### config.mk
export PLATFORM = ihp-sg13g2
export DESIGN_NAME = seq_alu_flat
export DESIGN_NICKNAME = d
export VERILOG_FILES = /design/src/rtl/seq_alu_pkg.sv /design/src/rtl/seq_alu_if.sv /design/src/rtl/seq_alu_core.sv /design/src/rtl/seq_alu.sv /design/src/flat_wrapper.sv
export SDC_FILE = /design/constraint.sdc
export NUM_CORES = 1
export LEC_CHECK = 0
export BUFFER_PORTS_ARGS = -buffer_cell sg13g2_buf_1
export CAP_MARGIN = 20
export CORE_ASPECT_RATIO = 1.25
export CORE_MARGIN = 25
export CORE_UTILIZATION = 39
export CTS_CLUSTER_DIAMETER = 120
export DETAILED_ROUTE_END_ITERATION = 16
export SLEW_MARGIN = 20
export SYNTH_ARGS = -nofsm -noshare
export SYNTH_HDL_FRONTEND = slang
export SYNTH_SLANG_ARGS = --single-unit
### constraint.sdc
create_clock -name CLK -period 2.6 [get_ports CLK]
set_input_delay 0.13 -clock CLK [delete_from_list [all_inputs] [get_ports CLK]]
set_output_delay 0.13 -clock CLK [all_outputs]
set_load 0.01 [all_outputs]
### src/rtl/seq_alu_pkg.sv
// Shared types for the sequential ALU: operation codes and controller states.
package alu_pkg;

  typedef enum logic [2:0] {
    kAND = 3'b000,
    kADD = 3'b001,
    kXOR = 3'b010,
    kSUB = 3'b011,
    kSLL = 3'b100,
    kSRL = 3'b101,
    kMUL = 3'b110,
    kSLT = 3'b111
  } alu_op_t;

  typedef enum logic [1:0] {
    IDLE = 2'd0,
    BUSY = 2'd1,
    DONE = 2'd2
  } alu_state_t;

  function automatic logic is_shift(alu_op_t op);
    return (op == kSLL) || (op == kSRL);
  endfunction

endpackage

### src/rtl/seq_alu_if.sv
// Request/response bundle between the core controller (master) and the ALU (slave).
interface seq_alu_if #(parameter int WIDTH = 8);
  import alu_pkg::*;

  logic             InValid;
  logic             InReady;
  alu_op_t          ALUOp;
  logic [WIDTH-1:0] ALUSrcA;
  logic [WIDTH-1:0] ALUSrcB;
  logic             OutValid;
  logic             OutReady;
  logic [WIDTH-1:0] Result;
  logic             Zero;
  logic             Carry;
  logic             Overflow;

  modport master (
    output InValid, ALUOp, ALUSrcA, ALUSrcB, OutReady,
    input  InReady, OutValid, Result, Zero, Carry, Overflow
  );

  modport slave (
    input  InValid, ALUOp, ALUSrcA, ALUSrcB, OutReady,
    output InReady, OutValid, Result, Zero, Carry, Overflow
  );

endinterface

### src/rtl/seq_alu_core.sv
// Combinational core for the single-cycle operations (AND, ADD, XOR, SUB, SLT).
module alu_core
  import alu_pkg::*;
#(
  parameter int WIDTH = 8
) (
  input  alu_op_t          op,
  input  logic [WIDTH-1:0] a,
  input  logic [WIDTH-1:0] b,
  output logic [WIDTH-1:0] result,
  output logic             carry,
  output logic             overflow
);

  logic [WIDTH:0] sum;
  logic [WIDTH:0] diff;

  // Zero-extended subtraction leaves the borrow in the top bit.
  assign sum  = {1'b0, a} + {1'b0, b};
  assign diff = {1'b0, a} - {1'b0, b};

  always_comb begin
    result   = '0;
    carry    = 1'b0;
    overflow = 1'b0;
    case (op)
      kAND: result = a & b;
      kADD: begin
        result   = sum[WIDTH-1:0];
        carry    = sum[WIDTH];
        overflow = (a[WIDTH-1] == b[WIDTH-1]) && (sum[WIDTH-1] != a[WIDTH-1]);
      end
      kXOR: result = a ^ b;
      kSUB: begin
        result   = diff[WIDTH-1:0];
        carry    = diff[WIDTH];
        overflow = (a[WIDTH-1] != b[WIDTH-1]) && (diff[WIDTH-1] != a[WIDTH-1]);
      end
      kSLT: result = {{(WIDTH-1){1'b0}}, ($signed(a) < $signed(b))};
      default: ;
    endcase
  end

endmodule

### src/rtl/seq_alu.sv
// Multi-cycle ALU: handshake FSM, iterative shifter, shift-add multiplier, output registers.
//   state | meaning
//   IDLE  | ready for a request; InReady high
//   BUSY  | iterating a shift or multiply, one step per cycle
//   DONE  | result valid; held until OutReady
module seq_alu
  import alu_pkg::*;
#(
  parameter int WIDTH = 8
) (
  input logic      CLK,
  input logic      ResetN,
  seq_alu_if.slave bus
);

  localparam int SHW = $clog2(WIDTH);

  alu_state_t       state_q, state_d;
  alu_op_t          op_q, op_d;
  logic [WIDTH-1:0] a_q, a_d;
  logic [WIDTH-1:0] b_q, b_d;
  logic [WIDTH-1:0] hi_q, hi_d;
  logic [SHW-1:0]   cnt_q, cnt_d;
  logic [WIDTH-1:0] result_q, result_d;
  logic             zero_q, zero_d;
  logic             carry_q, carry_d;
  logic             ovf_q, ovf_d;

  logic [WIDTH-1:0] core_result;
  logic             core_carry;
  logic             core_ovf;
  logic [SHW-1:0]   amt;
  logic [WIDTH:0]   mul_sum;
  logic [WIDTH-1:0] it_res;
  logic             it_carry;

  assign amt = bus.ALUSrcB[SHW-1:0];

  alu_core #(.WIDTH(WIDTH)) u_core (
    .op       (bus.ALUOp),
    .a        (bus.ALUSrcA),
    .b        (bus.ALUSrcB),
    .result   (core_result),
    .carry    (core_carry),
    .overflow (core_ovf)
  );

  always_comb begin
    state_d  = state_q;
    op_d     = op_q;
    a_d      = a_q;
    b_d      = b_q;
    hi_d     = hi_q;
    cnt_d    = cnt_q;
    result_d = result_q;
    zero_d   = zero_q;
    carry_d  = carry_q;
    ovf_d    = ovf_q;
    mul_sum  = '0;
    it_res   = '0;
    it_carry = 1'b0;

    case (state_q)
      IDLE: begin
        if (bus.InValid) begin
          op_d = bus.ALUOp;
          a_d  = bus.ALUSrcA;
          b_d  = bus.ALUSrcB;
          hi_d = '0;
          if (is_shift(bus.ALUOp)) begin
            if (amt == '0) begin
              state_d  = DONE;
              result_d = bus.ALUSrcA;
              zero_d   = (bus.ALUSrcA == '0);
              carry_d  = 1'b0;
              ovf_d    = 1'b0;
            end else begin
              state_d = BUSY;
              cnt_d   = amt - 1'b1;
            end
          end else if (bus.ALUOp == kMUL) begin
            state_d = BUSY;
            cnt_d   = SHW'(WIDTH - 1);
          end else begin
            state_d  = DONE;
            result_d = core_result;
            zero_d   = (core_result == '0);
            carry_d  = core_carry;
            ovf_d    = core_ovf;
          end
        end
      end

      BUSY: begin
        cnt_d = cnt_q - 1'b1;
        case (op_q)
          kSLL: begin
            it_res   = a_q << 1;
            it_carry = a_q[WIDTH-1];
            a_d      = it_res;
          end
          kSRL: begin
            it_res   = a_q >> 1;
            it_carry = a_q[0];
            a_d      = it_res;
          end
          kMUL: begin
            // {hi, b} is the running product; the multiplier drains out of b's LSB.
            mul_sum  = {1'b0, hi_q} + (b_q[0] ? {1'b0, a_q} : {(WIDTH+1){1'b0}});
            hi_d     = mul_sum[WIDTH:1];
            b_d      = {mul_sum[0], b_q[WIDTH-1:1]};
            it_res   = b_d;
            it_carry = |hi_d;
          end
          default: ;
        endcase
        if (cnt_q == '0) begin
          state_d  = DONE;
          result_d = it_res;
          zero_d   = (it_res == '0);
          carry_d  = it_carry;
          ovf_d    = 1'b0;
        end
      end

      DONE: begin
        if (bus.OutReady) state_d = IDLE;
      end

      default: state_d = IDLE;
    endcase
  end

  always_ff @(posedge CLK or negedge ResetN) begin
    if (!ResetN) begin
      state_q  <= IDLE;
      op_q     <= kAND;
      a_q      <= '0;
      b_q      <= '0;
      hi_q     <= '0;
      cnt_q    <= '0;
      result_q <= '0;
      zero_q   <= 1'b0;
      carry_q  <= 1'b0;
      ovf_q    <= 1'b0;
    end else begin
      state_q  <= state_d;
      op_q     <= op_d;
      a_q      <= a_d;
      b_q      <= b_d;
      hi_q     <= hi_d;
      cnt_q    <= cnt_d;
      result_q <= result_d;
      zero_q   <= zero_d;
      carry_q  <= carry_d;
      ovf_q    <= ovf_d;
    end
  end

  assign bus.InReady  = (state_q == IDLE);
  assign bus.OutValid = (state_q == DONE);
  assign bus.Result   = result_q;
  assign bus.Zero     = zero_q;
  assign bus.Carry    = carry_q;
  assign bus.Overflow = ovf_q;

endmodule

### src/flat_wrapper.sv
// flat-port wrapper written by rule: the top's interface ports become plain ports
module seq_alu_flat import alu_pkg::*;
#(
  parameter int WIDTH = 8
)
  (CLK, ResetN, bus_InValid, bus_ALUOp, bus_ALUSrcA, bus_ALUSrcB, bus_OutReady, bus_InReady, bus_OutValid, bus_Result, bus_Zero, bus_Carry, bus_Overflow);
  seq_alu_if #(.WIDTH(WIDTH)) bus_i ();
  input logic CLK;
  input logic ResetN;
  input wire logic [$bits(bus_i.InValid)-1:0] bus_InValid;
  input wire logic [$bits(bus_i.ALUOp)-1:0] bus_ALUOp;
  input wire logic [$bits(bus_i.ALUSrcA)-1:0] bus_ALUSrcA;
  input wire logic [$bits(bus_i.ALUSrcB)-1:0] bus_ALUSrcB;
  input wire logic [$bits(bus_i.OutReady)-1:0] bus_OutReady;
  output wire logic [$bits(bus_i.InReady)-1:0] bus_InReady;
  output wire logic [$bits(bus_i.OutValid)-1:0] bus_OutValid;
  output wire logic [$bits(bus_i.Result)-1:0] bus_Result;
  output wire logic [$bits(bus_i.Zero)-1:0] bus_Zero;
  output wire logic [$bits(bus_i.Carry)-1:0] bus_Carry;
  output wire logic [$bits(bus_i.Overflow)-1:0] bus_Overflow;
  assign bus_i.InValid = bus_InValid;
  assign bus_i.ALUOp = bus_ALUOp;
  assign bus_i.ALUSrcA = bus_ALUSrcA;
  assign bus_i.ALUSrcB = bus_ALUSrcB;
  assign bus_i.OutReady = bus_OutReady;
  assign bus_InReady = bus_i.InReady;
  assign bus_OutValid = bus_i.OutValid;
  assign bus_Result = bus_i.Result;
  assign bus_Zero = bus_i.Zero;
  assign bus_Carry = bus_i.Carry;
  assign bus_Overflow = bus_i.Overflow;
  seq_alu #(.WIDTH(WIDTH)) u_core (.CLK(CLK), .ResetN(ResetN), .bus(bus_i));
endmodule
==> results of run 1 <==
area by class of cell:
cell class / count / area share [%]
Multi-Input combinational cell: 491 / 60.7
Clock inverter: 5 / 0.343
Timing Repair Buffer: 85 / 7.80
Sequential cell: 43 / 26.6
Inverter: 28 / 1.92
Clock buffer: 9 / 2.68
layout by cell type, fill, tap and decap left out, types with 2 or more instances in the layout:
cell,count
nor2b_1,12
and4_1,2
a22oi_1,20
nand2_1,70
buf_1,84
nor4_1,7
xor2_1,6
nor3_1,27
dfrbpq_1,43
or2_1,8
and3_1,6
mux2_1,16
and2_1,16
inv_1,33
nand3_1,29
a21o_1,20
o21ai_1,61
a221oi_1,23
nand2b_1,17
nand4_1,13
buf_8,9
or3_1,5
nor2_1,57
a21oi_1,60
xnor2_1,9
nand3b_1,2
per-stage QoR:
step | utilization (%) | cells
floorplan | - | 617
global placement | 41.2 | 647
detailed placement | 41.2 | 647
CTS | 42.5 | 661
global route | 42.5 | 661
finish | 42.5 | 661
cell usage after synthesis, types with 17 or more instances:
library cell	count
inv_1	28
o21ai_1	61
nor3_1	27
nand2_1	70
a22oi_1	20
a21o_1	20
a21oi_1	60
nor2_1	57
nand3_1	29
dfrbpq_1	43
nand2b_1	17
buf_1	48
a221oi_1	23
final timing paths:
check,startpoint,end,slack [ns]
worst min register to register,u_core.bus.Result[1]$_DFFE_PN0P_,u_core.bus.Result[1]$_DFFE_PN0P_,0.28
worst min-delay path,bus_OutReady,u_core.state_q[1]$_DFFE_PN0P_,0.14
worst max register to register,u_core.a_q[0]$_DFFE_PN0P_,u_core.bus.Carry$_DFFE_PN0P_,0.72
min in group asynchronous,ResetN,u_core.a_q[2]$_DFFE_PN0P_,0.30
max in group asynchronous,ResetN,u_core.bus.Result[5]$_DFFE_PN0P_,1.62
worst max-delay path,u_core.a_q[0]$_DFFE_PN0P_,u_core.bus.Carry$_DFFE_PN0P_,0.72
worst register-to-register path: stages (launching register included):
cell and delay, ns:
dfrbpq_1 0.23, a21o_1 0.14, a221oi_1 0.17, buf_1 0.20
o21ai_1 0.14, a221oi_1 0.27, or4_1 0.16, a21o_2 0.11
nand4_1 0.13, nor4_2 0.13, a22oi_1 0.08
sequential cells by signal (all words and copies together) (netlist names):
name,cells
u_core.op_q,3
u_core.state_q,2
u_core.bus.Carry,1
u_core.hi_q,8
u_core.cnt_q,3
u_core.b_q,8
u_core.a_q,8
u_core.bus.Zero,1
u_core.bus.Overflow,1
u_core.bus.Result,8
report_power, final:
part           switching (W)  total [W]  internal (W)
Combinational       0.000853    0.00138      0.000531
Sequential          0.000190    0.00147       0.00128
Clock               0.000178   0.000438      0.000260
metal layers:
| layer | routed length [um] | global-route usage (%) |
|---|---|---|
| Metal2 | 9670 | 18.8 |
| Metal3 | 7140 | 9.12 |
| Metal4 | 1180 | 0.236 |
| Metal5 | 18 | 0 |
kinds of logic after synthesis:
logic type	count (synthesis)	share of synthesized area (%)
AND/OR/NAND/NOR	275	31.7
AO/OA/AOI/OAI	185	25.5
buffers and inverters	83	7.97
flip-flops	43	28.0
multiplexers	16	3.86
XOR/XNOR	15	2.90
==> results.txt, run 1 <==
The most used flip-flop cell after synthesis is dfrbpq_1. The cell type with the largest total area after synthesis is dfrbpq_1. The detailed router finished its first iteration with approximately 480 violations. The top cell type by area accounts for 28.0% of the synthesized area. The number of vias in the routed layout came out at between 4000 and 5000.

The clock buffer count from CTS is 9. Summed over all cells, the static leakage comes to between 600 and 700 nW. Counting stages on the worst path, the most repeated cell is a221oi_1. The multi-input logic area came out at 4810 sq um. In this run, post-CTS repair resized a total of 0 instances. In the finished design, the share of the clock period the worst path needs comes to 72.4%. By area the synthesized netlist is led by dfrbpq_1, o21ai_1, a21oi_1, nand2_1, nor2_1. The tree is rooted in a buf_8. For this run, the number of Yosys warnings is 1. The overall routed net length is roughly 18000 um.

The area of the core is between 15000 and 20000 sq um. The fraction of layout cells with a size suffix above 1 came out at under 10%. The worst setup slack before clock tree synthesis came out at 0.678 ns. The count of final max-slew check failures came out at 0. The final instance area came out at 7930 sq um. The per-instance average area after synthesis came out at 12.2 sq um.

The final-report hold violation count is 0. The post-DP HPWL is roughly 15000 um. The wire length of the first global-routing pass came out at roughly 28000 um. The die is just over 200 um tall. The global routing usage summed across all routing layers came out at under 10%.

The site row count is 40. The count of antenna-violating nets left after detailed routing came out at 0. The worst clock skew on the final layout is 0.00331 ns. The category of the critical setup timing path is flip-flop to flip-flop. The H-tree depth reported by CTS is 3.

For this run, the top clock speed supported by timing is about 530 MHz. The cell family contributing the most delay on the critical path is compound AO/OA/AOI/OAI gates. The largest driver fanout on the critical path is 8. For the finished layout, the period the worst path requires is about 1.9 ns. In the routed design, unresolved DRC markers number 0.

Synthesis inferred 43 register bits. The gate count after technology mapping came out at 617. The critical path runs through a total of 10 cells.

The final layout contains 681 nets. The final hold slack is approximately 0.14 ns. TritonCTS built the clock tree. Power comes to about 0.0033 W. The headroom to the max-slew limit came out at between 80% and 90%. The first detailed-routing pass ran for 5 iterations. The total nets after synthesis came out at 640. The I/O pin count is 36.

The worst setup path is captured at a flip-flop. The cell area after synthesis is around 7500 sq um. The routed via count divided by cell count is 7.07. Dividing the detail-routed wire length by the instance count gives approximately 27 um. The via count of the first global-routing pass came out at ~4200. Together, buffers and inverters on the worst path number 1. The footprint of the flip-flops and latches came out at between 2000 and 2500 sq um. The slowest stage of the critical path is the a221oi_1 cell. The largest net degree at the start of global routing came out at 9. The starting density of the core is between 40 and 50%. The repair_antennas step left the layout with diodes totalling 0. The maximum buffer depth of the clock tree came out at 2. The peak per-stage delay on the critical path is approximately 0.27 ns. The growth of design area from synthesis to finish is 5.48%. The total setup buffers inserted after CTS came out at 0.

The chip width is between 150 and 200 um. The number of buffers added to fix hold violations after cts came out at 0. Summed over all failing endpoints, the final setup total negative slack is 0 ns. Data on the critical path arrives at its endpoint at 1.93 ns. The clock insertion delay at the later pin of the skew report came out at between 0.15 and 0.2 ns. Sequential cells were found to cover 28.0% of the synthesized design area.

Across all setup checks in the final design, the least slack found is ~0.7 ns. Across the run, the number of max-cap violations was 0. The number of max-fanout violations in the final report came out at 0. In this run the worst hold path is classified as primary input to flip-flop. Setup repair after global routing left no endpoint under its margin. For the worst setup path, the data required time is 2.65 ns. The number of cells traversed by the worst hold path came out at 3. The signal on the critical path passes through a21o_1, a221oi_1, buf_1, o21ai_1, a221oi_1, or4_1, a21o_2, nand4_1, nor4_2, a22oi_1. The global placer's final weighted congestion is approximately 0.5. The die footprint is roughly 36000 sq um. For the pin with the worst max-slew slack, the measured transition is 0.400 ns.

The final-report setup violation count is 0. The total power per unit cell area came out at 415 nW/um^2. The distinct cell type count of the synthesized netlist is 33.

The total of fill cells in the finished design came out at about 1200. Clock-pin slew was measured on the worst setup and hold paths at around 0.030 ns. The total grt overflow is 0. The number of cells on the worst reg-to-reg path is 10.

The count of input and output buffers is 35. The flow ran to the end, and the final reports show no timing, DRC or antenna violations. STA classifies the critical path startpoint as a flip-flop. Clock tree synthesis found a total of 43 sinks. The design received a total of 0 well taps at floorplan. After detailed placement, the total cell area comes to between 7000 and 8000 sq um.

The initial antenna violation count is 0. The worst supply voltage drop on vdd came out at roughly 0.006 V.
Power figures use the tool's default switching activity.
==> run 2, diff against run 1 <==
==> constraint.sdc (replaced) <==
create_clock -name CLK -period 1.9 [get_ports CLK]
set_input_delay 0.095 -clock CLK [delete_from_list [all_inputs] [get_ports CLK]]
set_output_delay 0.095 -clock CLK [all_outputs]
set_load 0.01 [all_outputs]
==> results.txt, run 2 (same netlist as run 1, synthesis figures left out) <==
The data required time at the worst endpoint came to 1.94 ns (-0.71 ns). The initial antenna violation count is 0 (unchanged). The violation count after the first detailed-routing iteration is 436 (-8.6%). In the layout the commonest cells are buf_1, nand2_1, o21ai_1. The final-report setup violation count came to 0 (unchanged).

The register-to-register setup slack is 0.13 ns (-0.59 ns). STA classifies the critical path endpoint as a flip-flop. The endpoint arrival time on the critical path came out at 1.81 ns (-0.12 ns). The final-report hold violation count came out at 0 (unchanged). The root buffer cell chosen for the clock tree is buf_8. The average wire per standard cell is 26.8 um (-1.5%). The critical path ends at u_core.bus.Carry$_DFFE_PN0P_.

The headroom to the max-slew limit came out at 82.1% (-1.9 points). The number of cells on the worst reg-to-reg path was 9 (-1). The total power per unit cell area is 561 nW/um^2 (+35%). The die footprint is 35700 sq um (unchanged). The critical path startpoint is u_core.hi_q[0]$_DFFE_PN0P_.

The fraction of the cycle the final worst path needs came out at 93.0% (+21 points). The number of design rule violations left after detail routing came to 0 (unchanged). The category of the critical setup timing path is flip-flop to flip-flop. The fraction of layout cells with a size suffix above 1 is 2.65% (+0.53 points).

The worst supply voltage drop on vdd came out at 0.00951 V (+61%). The clock tree from TritonCTS is built. The overall routed net length came to 18200 um (+1.1%). The via count of the first global-routing pass came out at 4357 (+3.0%). In this run the worst hold path is classified as primary input to async pin. The number of cells in the design after placement is 658 (+1.7%). The number of vias in the routed layout came out at 4692 (+0.45%). The number of violations of the max-capacitance limit is 0 (unchanged). The count of antenna-violating nets left after detailed routing is 0 (unchanged). The clock buffer count from CTS is 9 (unchanged). The footprint of the flip-flops and latches is 2110 sq um (unchanged).

The clock insertion delay at the later pin of the skew report was 0.17 ns (about the same). The library cell used most frequently in the layout, excluding fill and tap cells, is buf_1. The number of well-tap cells placed is 0 (unchanged). The routed via count divided by cell count came out at 6.91 (-2.2%). Compared with the post-synthesis result, the final layout area differs by 7.58%. The clock net sink count came out at 43 (unchanged). The I/O pin count is 36 (unchanged). The wire length on Metal3 is 7240 um (+1.3%). The largest driver fanout on the critical path is 5 (-3). The sum of Metal4 wire segment lengths after detailed routing is 1150 um (-2.7%).

The global routing usage summed across all routing layers was 6.73% (-0.024 points). The maximum operating frequency came to 566 MHz (+6.5%). The worst register-to-register path begins at u_core.hi_q[0]$_DFFE_PN0P_. The run finished with clean final reports. The global placer's final weighted congestion is 0.481 (-1.2%). The detailed-routing wirelength on Metal2 is 9830 um (+1.7%).

The maximum buffer depth of the clock tree is 2 (unchanged). The fraction of power spent switching nets came to 37.1% (about the same). The site row count came out at 40 (unchanged). The starting density of the core is 40.3% (unchanged). The total negative slack came out at 0 ns (unchanged). The multi-input logic area came out at 4830 sq um (+0.38%).

The worst setup slack before clock tree synthesis was 0.0798 ns (-0.599 ns). The final net count came out at 699 (+2.6%). The minimum period implied by the final worst setup slack is 1.77 ns (-0.115 ns). The post-DP HPWL is 14900 um (+2.6%). The worst clock skew on the final layout came out at 0.00372 ns (+0.000418 ns). The total grt overflow came out at 0 (unchanged).

The clock network power share came out at 13.2% (about the same). The total of fill cells in the finished design is 1215 (-0.25%). STA classifies the critical path startpoint as a flip-flop. The register share of total power came out at 43.8% (-0.8 points). The number of antenna diodes is 0 (unchanged). After detailed routing, no signal wire sits above Metal4. The die outline height is 205 um (unchanged). The non-filler instance count after layout was 679 (+2.7%). The chip width came to 174 um (unchanged). The worst-case setup margin in the final layout was 0.133 ns (-0.585 ns). The final total power is 0.00454 W (+38%). The leakage power figure is 684 nW (-1.2%). The switching power summed over all nets is 0.00168 W (+38%). The worst reg2reg path endpoint is u_core.bus.Carry$_DFFE_PN0P_. The wire length of the first global-routing pass is 28300 um (+0.61%). The pin slew with the least headroom to its limit was 0.448 ns (+0.0473 ns). The internal power component was 0.00285 W (+38%). The clock transition at the registers of the reported paths is 0.03 ns (about the same). The area of the core is 18700 sq um (unchanged). The combinational share of power is 43.0% (+0.9 points). The number of max-fanout violations in the final report is 0 (unchanged). The largest net degree at the start of global routing came out at 9 (unchanged). The H-tree depth reported by CTS was 3 (unchanged). The number of detailed-route iterations in the first pass came out at 4 (-1).

The count of final max-slew check failures came out at 0 (unchanged). The count of input and output buffers came out at 35 (unchanged).
==> run 2: timing repair <==
item / 4_1_cts / 5_1_grt
gates resized for setup: 0 / 2
hold endpoints to repair: 0 / 0
setup buffers: 0 / 7
hold buffers: 0 / 0
setup endpoints to repair: 0 / 4
==> run 2: critical path, stage by stage (launching register included) <==
cell and delay (ns):
dfrbpq_1 0.21, a21o_1 0.14, a221oi_1 0.24, o21ai_1 0.18
nand2_1 0.08, mux2_1 0.16, a221oi_1 0.24, nand4_1 0.19
nor4_2 0.12, a22oi_1 0.08
==> run 2: layout make-up <==
cell class,instances,share of cell area (%)
Inverter,28,1.88
Timing Repair Buffer,103,9.38
Clock buffer,9,2.63
Sequential cell,43,26.0
Clock inverter,5,0.337
Multi-Input combinational cell,491,59.7
==> run 2: metal layers <==
metal	vias up	GRT usage (%)
Metal5	-	0
Metal3	194	9.19
Metal4	0	0.224
Metal1	2335	-
Metal2	2163	18.6
==> run 2: through the flow <==
| stage | utilization, % | hold WS (ns) | cell area, sq um |
|---|---|---|---|
| after floorplan | - | 0.192 | 7520 |
| after global placement | 41.7 | 0.274 | 7770 |
| after detailed placement | 41.7 | 0.284 | 7770 |
| after CTS | 42.9 | 0.108 | 8010 |
| after global routing | 43.4 | 0.113 | 8090 |
| final | 43.4 | 0.113 | 8090 |
==> run 2: power by group through the flow <==
stage               Combinational (W)  Clock, W  Sequential (W)
global placement              0.00188         0         0.00199
CTS                           0.00192  0.000606         0.00199
floorplan                     0.00150         0         0.00186
global route                  0.00217  0.000639         0.00203
finish                        0.00195  0.000598         0.00199
detailed placement            0.00192         0         0.00199
==> run 2: how the worst min path moves through the flow <==
stage	start	to	slack, ns
after global placement	u_core.bus.Result[5]$_DFFE_PN0P_	u_core.bus.Result[5]$_DFFE_PN0P_	0.27
after global routing	ResetN	u_core.b_q[2]$_DFFE_PN0P_	0.11
final	ResetN	u_core.b_q[2]$_DFFE_PN0P_	0.11
after CTS	ResetN	u_core.b_q[2]$_DFFE_PN0P_	0.11
after detailed placement	u_core.bus.Result[5]$_DFFE_PN0P_	u_core.bus.Result[5]$_DFFE_PN0P_	0.28
after floorplan	ResetN	u_core.a_q[0]$_DFFE_PN0P_	0.19
==> run 3, diff against run 2 <==
--- a/config.mk
+++ b/config.mk
@@ -12,6 +12,7 @@
 export CORE_UTILIZATION = 39
 export CTS_CLUSTER_DIAMETER = 120
 export DETAILED_ROUTE_END_ITERATION = 16
+export SETUP_SLACK_MARGIN = 0.4
 export SLEW_MARGIN = 20
 export SYNTH_ARGS = -nofsm -noshare
 export SYNTH_HDL_FRONTEND = slang
==> results.txt, run 3 (same netlist as run 1, synthesis figures left out) <==
The library cells used most frequently in the layout, excluding fill and tap cells, are buf_1, nand2_1, o21ai_1. The chip width was 174 um (unchanged). The largest driver fanout on the critical path is 5 (unchanged). The via count of the first global-routing pass came out at 4431 (+1.7%).

The number of well-tap cells placed came out at 0 (unchanged). The worst supply voltage drop on vdd is 0.0196 V (+110%). The maximum operating frequency came out at 541 MHz (-4.3%).

The number of vias in the routed layout was 5055 (+7.7%). In this run the worst hold path is classified as primary input to flip-flop. The pin slew with the least headroom to its limit is 0.418 ns (-0.0300 ns). STA classifies the critical path endpoint as a flip-flop. The area of the core is 18700 sq um (unchanged).

The wire length of the first global-routing pass is 29700 um (+4.6%). In this run the worst setup path begins at u_core.a_q[0]$_DFFE_PN0P_. The number of max-fanout violations in the final report is 0 (unchanged).

The register-to-register setup slack is 0.05 ns (-0.08 ns). The I/O pin count came to 36 (unchanged). The die outline height is 205 um (unchanged). The clock transition at the registers of the reported paths came out at 0.03 ns (about the same). The final-report hold violation count is 0 (unchanged).

The die footprint is 35700 sq um (unchanged). The number of detailed-route iterations in the first pass is 5 (+1). The count of input and output buffers came out at 35 (unchanged). The clock net sink count came to 43 (unchanged). The minimum period implied by the final worst setup slack came out at 1.85 ns (+0.0800 ns). The worst setup path is launched from a flip-flop. The number of violations of the max-capacitance limit came out at 0 (unchanged). The final instance area came to 8560 sq um (+5.8%). The critical path is of the flip-flop to flip-flop type. The total power per unit cell area came out at 545 nW/um^2 (-2.9%). The growth of design area from synthesis to finish is 13.8%.

The clock insertion delay at the later pin of the skew report came to 0.17 ns (about the same). The path with the worst hold slack has its endpoint at u_core.state_q[1]$_DFFE_PN0P_. In this run the most critical hold path is launched from bus_OutReady. The data required time at the worst endpoint is 1.95 ns (about the same). The routed via count divided by cell count is 7.04 (+1.9%).

The worst register-to-register path begins at u_core.a_q[0]$_DFFE_PN0P_. The post-DP HPWL came out at 15200 um (+2.0%). The maximum buffer depth of the clock tree is 2 (unchanged). The clock tree root driver cell is buf_8. The violation count after the first detailed-routing iteration came out at 414 (-5.0%). The final hold slack came out at 0.107 ns (-0.00642 ns). The non-filler instance count after layout came out at 718 (+5.7%). The total grt overflow came out at 0 (unchanged). The flow ran to the end, and the final reports show no timing, DRC or antenna violations. The overall routed net length is 19600 um (+7.4%). The leakage power figure came out at 657 nW (-3.9%).

The starting density of the core came to 40.3% (unchanged). The fraction of the cycle the final worst path needs came out at 97.2% (+4.2 points). The final-report setup violation count came out at 0 (unchanged). The number of design rule violations left after detail routing came out at 0 (unchanged). The headroom to the max-slew limit came out at 83.3% (+1.2 points). The endpoint identified for the worst register-to-register timing path is u_core.bus.Carry$_DFFE_PN0P_. The library cell used most frequently in the layout, excluding fill and tap cells, is buf_1. The count of final max-slew check failures was 0 (unchanged).

The number of antenna diodes came out at 0 (unchanged). The worst clock skew on the final layout came to 0.00252 ns (-0.00121 ns). Setup repair after global routing could not meet its margin everywhere.

The number of cells on the worst reg-to-reg path is 10 (+1). The average wire per standard cell came out at 27.2 um (+1.6%). The initial antenna violation count is 0 (unchanged). The global routing usage summed across all routing layers is 7.05% (+0.32 points). The total of fill cells in the finished design is 1207 (-0.66%). The site row count is 40 (unchanged). The fraction of layout cells with a size suffix above 1 came out at 8.08% (+5.4 points). The instance area after placement came to 7780 sq um (+0.12%). The number of buffers added to fix hold violations after cts is 0 (unchanged). The global placer's final weighted congestion is 0.485 (+0.92%). The total negative slack came to 0 ns (unchanged). The H-tree depth reported by CTS came out at 3 (unchanged). The number of cells traversed by the worst hold path is 3. The final total power is 0.00466 W (+2.8%).

The final net count came out at 738 (+5.6%). The clock buffer count from CTS came out at 9 (unchanged). The clock tree from TritonCTS is built. The largest net degree at the start of global routing is 9 (unchanged). The count of antenna-violating nets left after detailed routing came out at 0 (unchanged). The number of cells in the design after placement is 659 (+0.15%). The endpoint arrival time on the critical path is 1.89 ns (+0.08 ns).
## run 3: cell count changes in the layout (fill, tap and decap cells not counted), moves of 3 or more
cell,delta
a21oi_2,+5
buf_1,+17
a21oi_1,-5
dfrbpq_1,-3
dfrbpq_2,+3
buf_2,+17
## run 3: worst max-delay path by stage
stage	end	slack [ns]	cells after the start
after floorplan	u_core.bus.Carry$_DFFE_PN0P_	0.31	11
after global placement	u_core.bus.Carry$_DFFE_PN0P_	0.15	9
after detailed placement	u_core.bus.Carry$_DFFE_PN0P_	0.10	9
after CTS	u_core.bus.Carry$_DFFE_PN0P_	0.17	10
after global routing	u_core.bus.Carry$_DFFE_PN0P_	-0.02	10
final	u_core.bus.Carry$_DFFE_PN0P_	0.05	10
## run 3: power by group
group          internal (W)  switching (W)  total [W]
Combinational      0.000815        0.00124    0.00206
Clock              0.000356       0.000250   0.000607
Sequential          0.00175       0.000251    0.00200
Total               0.00292        0.00174    0.00466
## run 3: cell type report
class / count / area (sq um) / share of cell area (%)
clock inverters: 5 / 27.2 / 0.318
clock buffers: 9 / 212 / 2.48
multi-input cells: 491 / 4890 / 57.2
inverters: 28 / 154 / 1.80
flip-flops and latches: 43 / 2110 / 24.7
repair buffers: 142 / 1160 / 13.5
## run 3: per-layer routing
layer	track usage [%]	wire length [um]
Metal2	19.8	10100
Metal3	9.33	7580
Metal4	0.299	1910
Metal5	0	3
## run 3: repair_timing
| action | 4_1_cts | 5_1_grt |
|---|---|---|
| setup endpoints to repair | 12 | 18 |
| endpoints found under the hold margin | 0 | 0 |
| pin swaps | 17 | 40 |
| setup buffers | 23 | 22 |
| resized for setup | 11 | 36 |
## run 3: critical path: stages, from the launching register on
cell and delay [ns]:
dfrbpq_2 0.20, a21o_1 0.13, a221oi_1 0.28, buf_1 0.14, o21ai_1 0.07, a21o_1 0.13
xnor2_1 0.14, and4_1 0.23, nand4_1 0.20, nor4_2 0.13, a22oi_1 0.07
## run 3: through the flow
step                      setup WS (ns)  util (%)
after floorplan                   0.310         -
after global placement            0.149      41.7
after detailed placement          0.103      41.7
after CTS                         0.169      44.1
after global routing            -0.0172      45.9
final                            0.0530      45.9
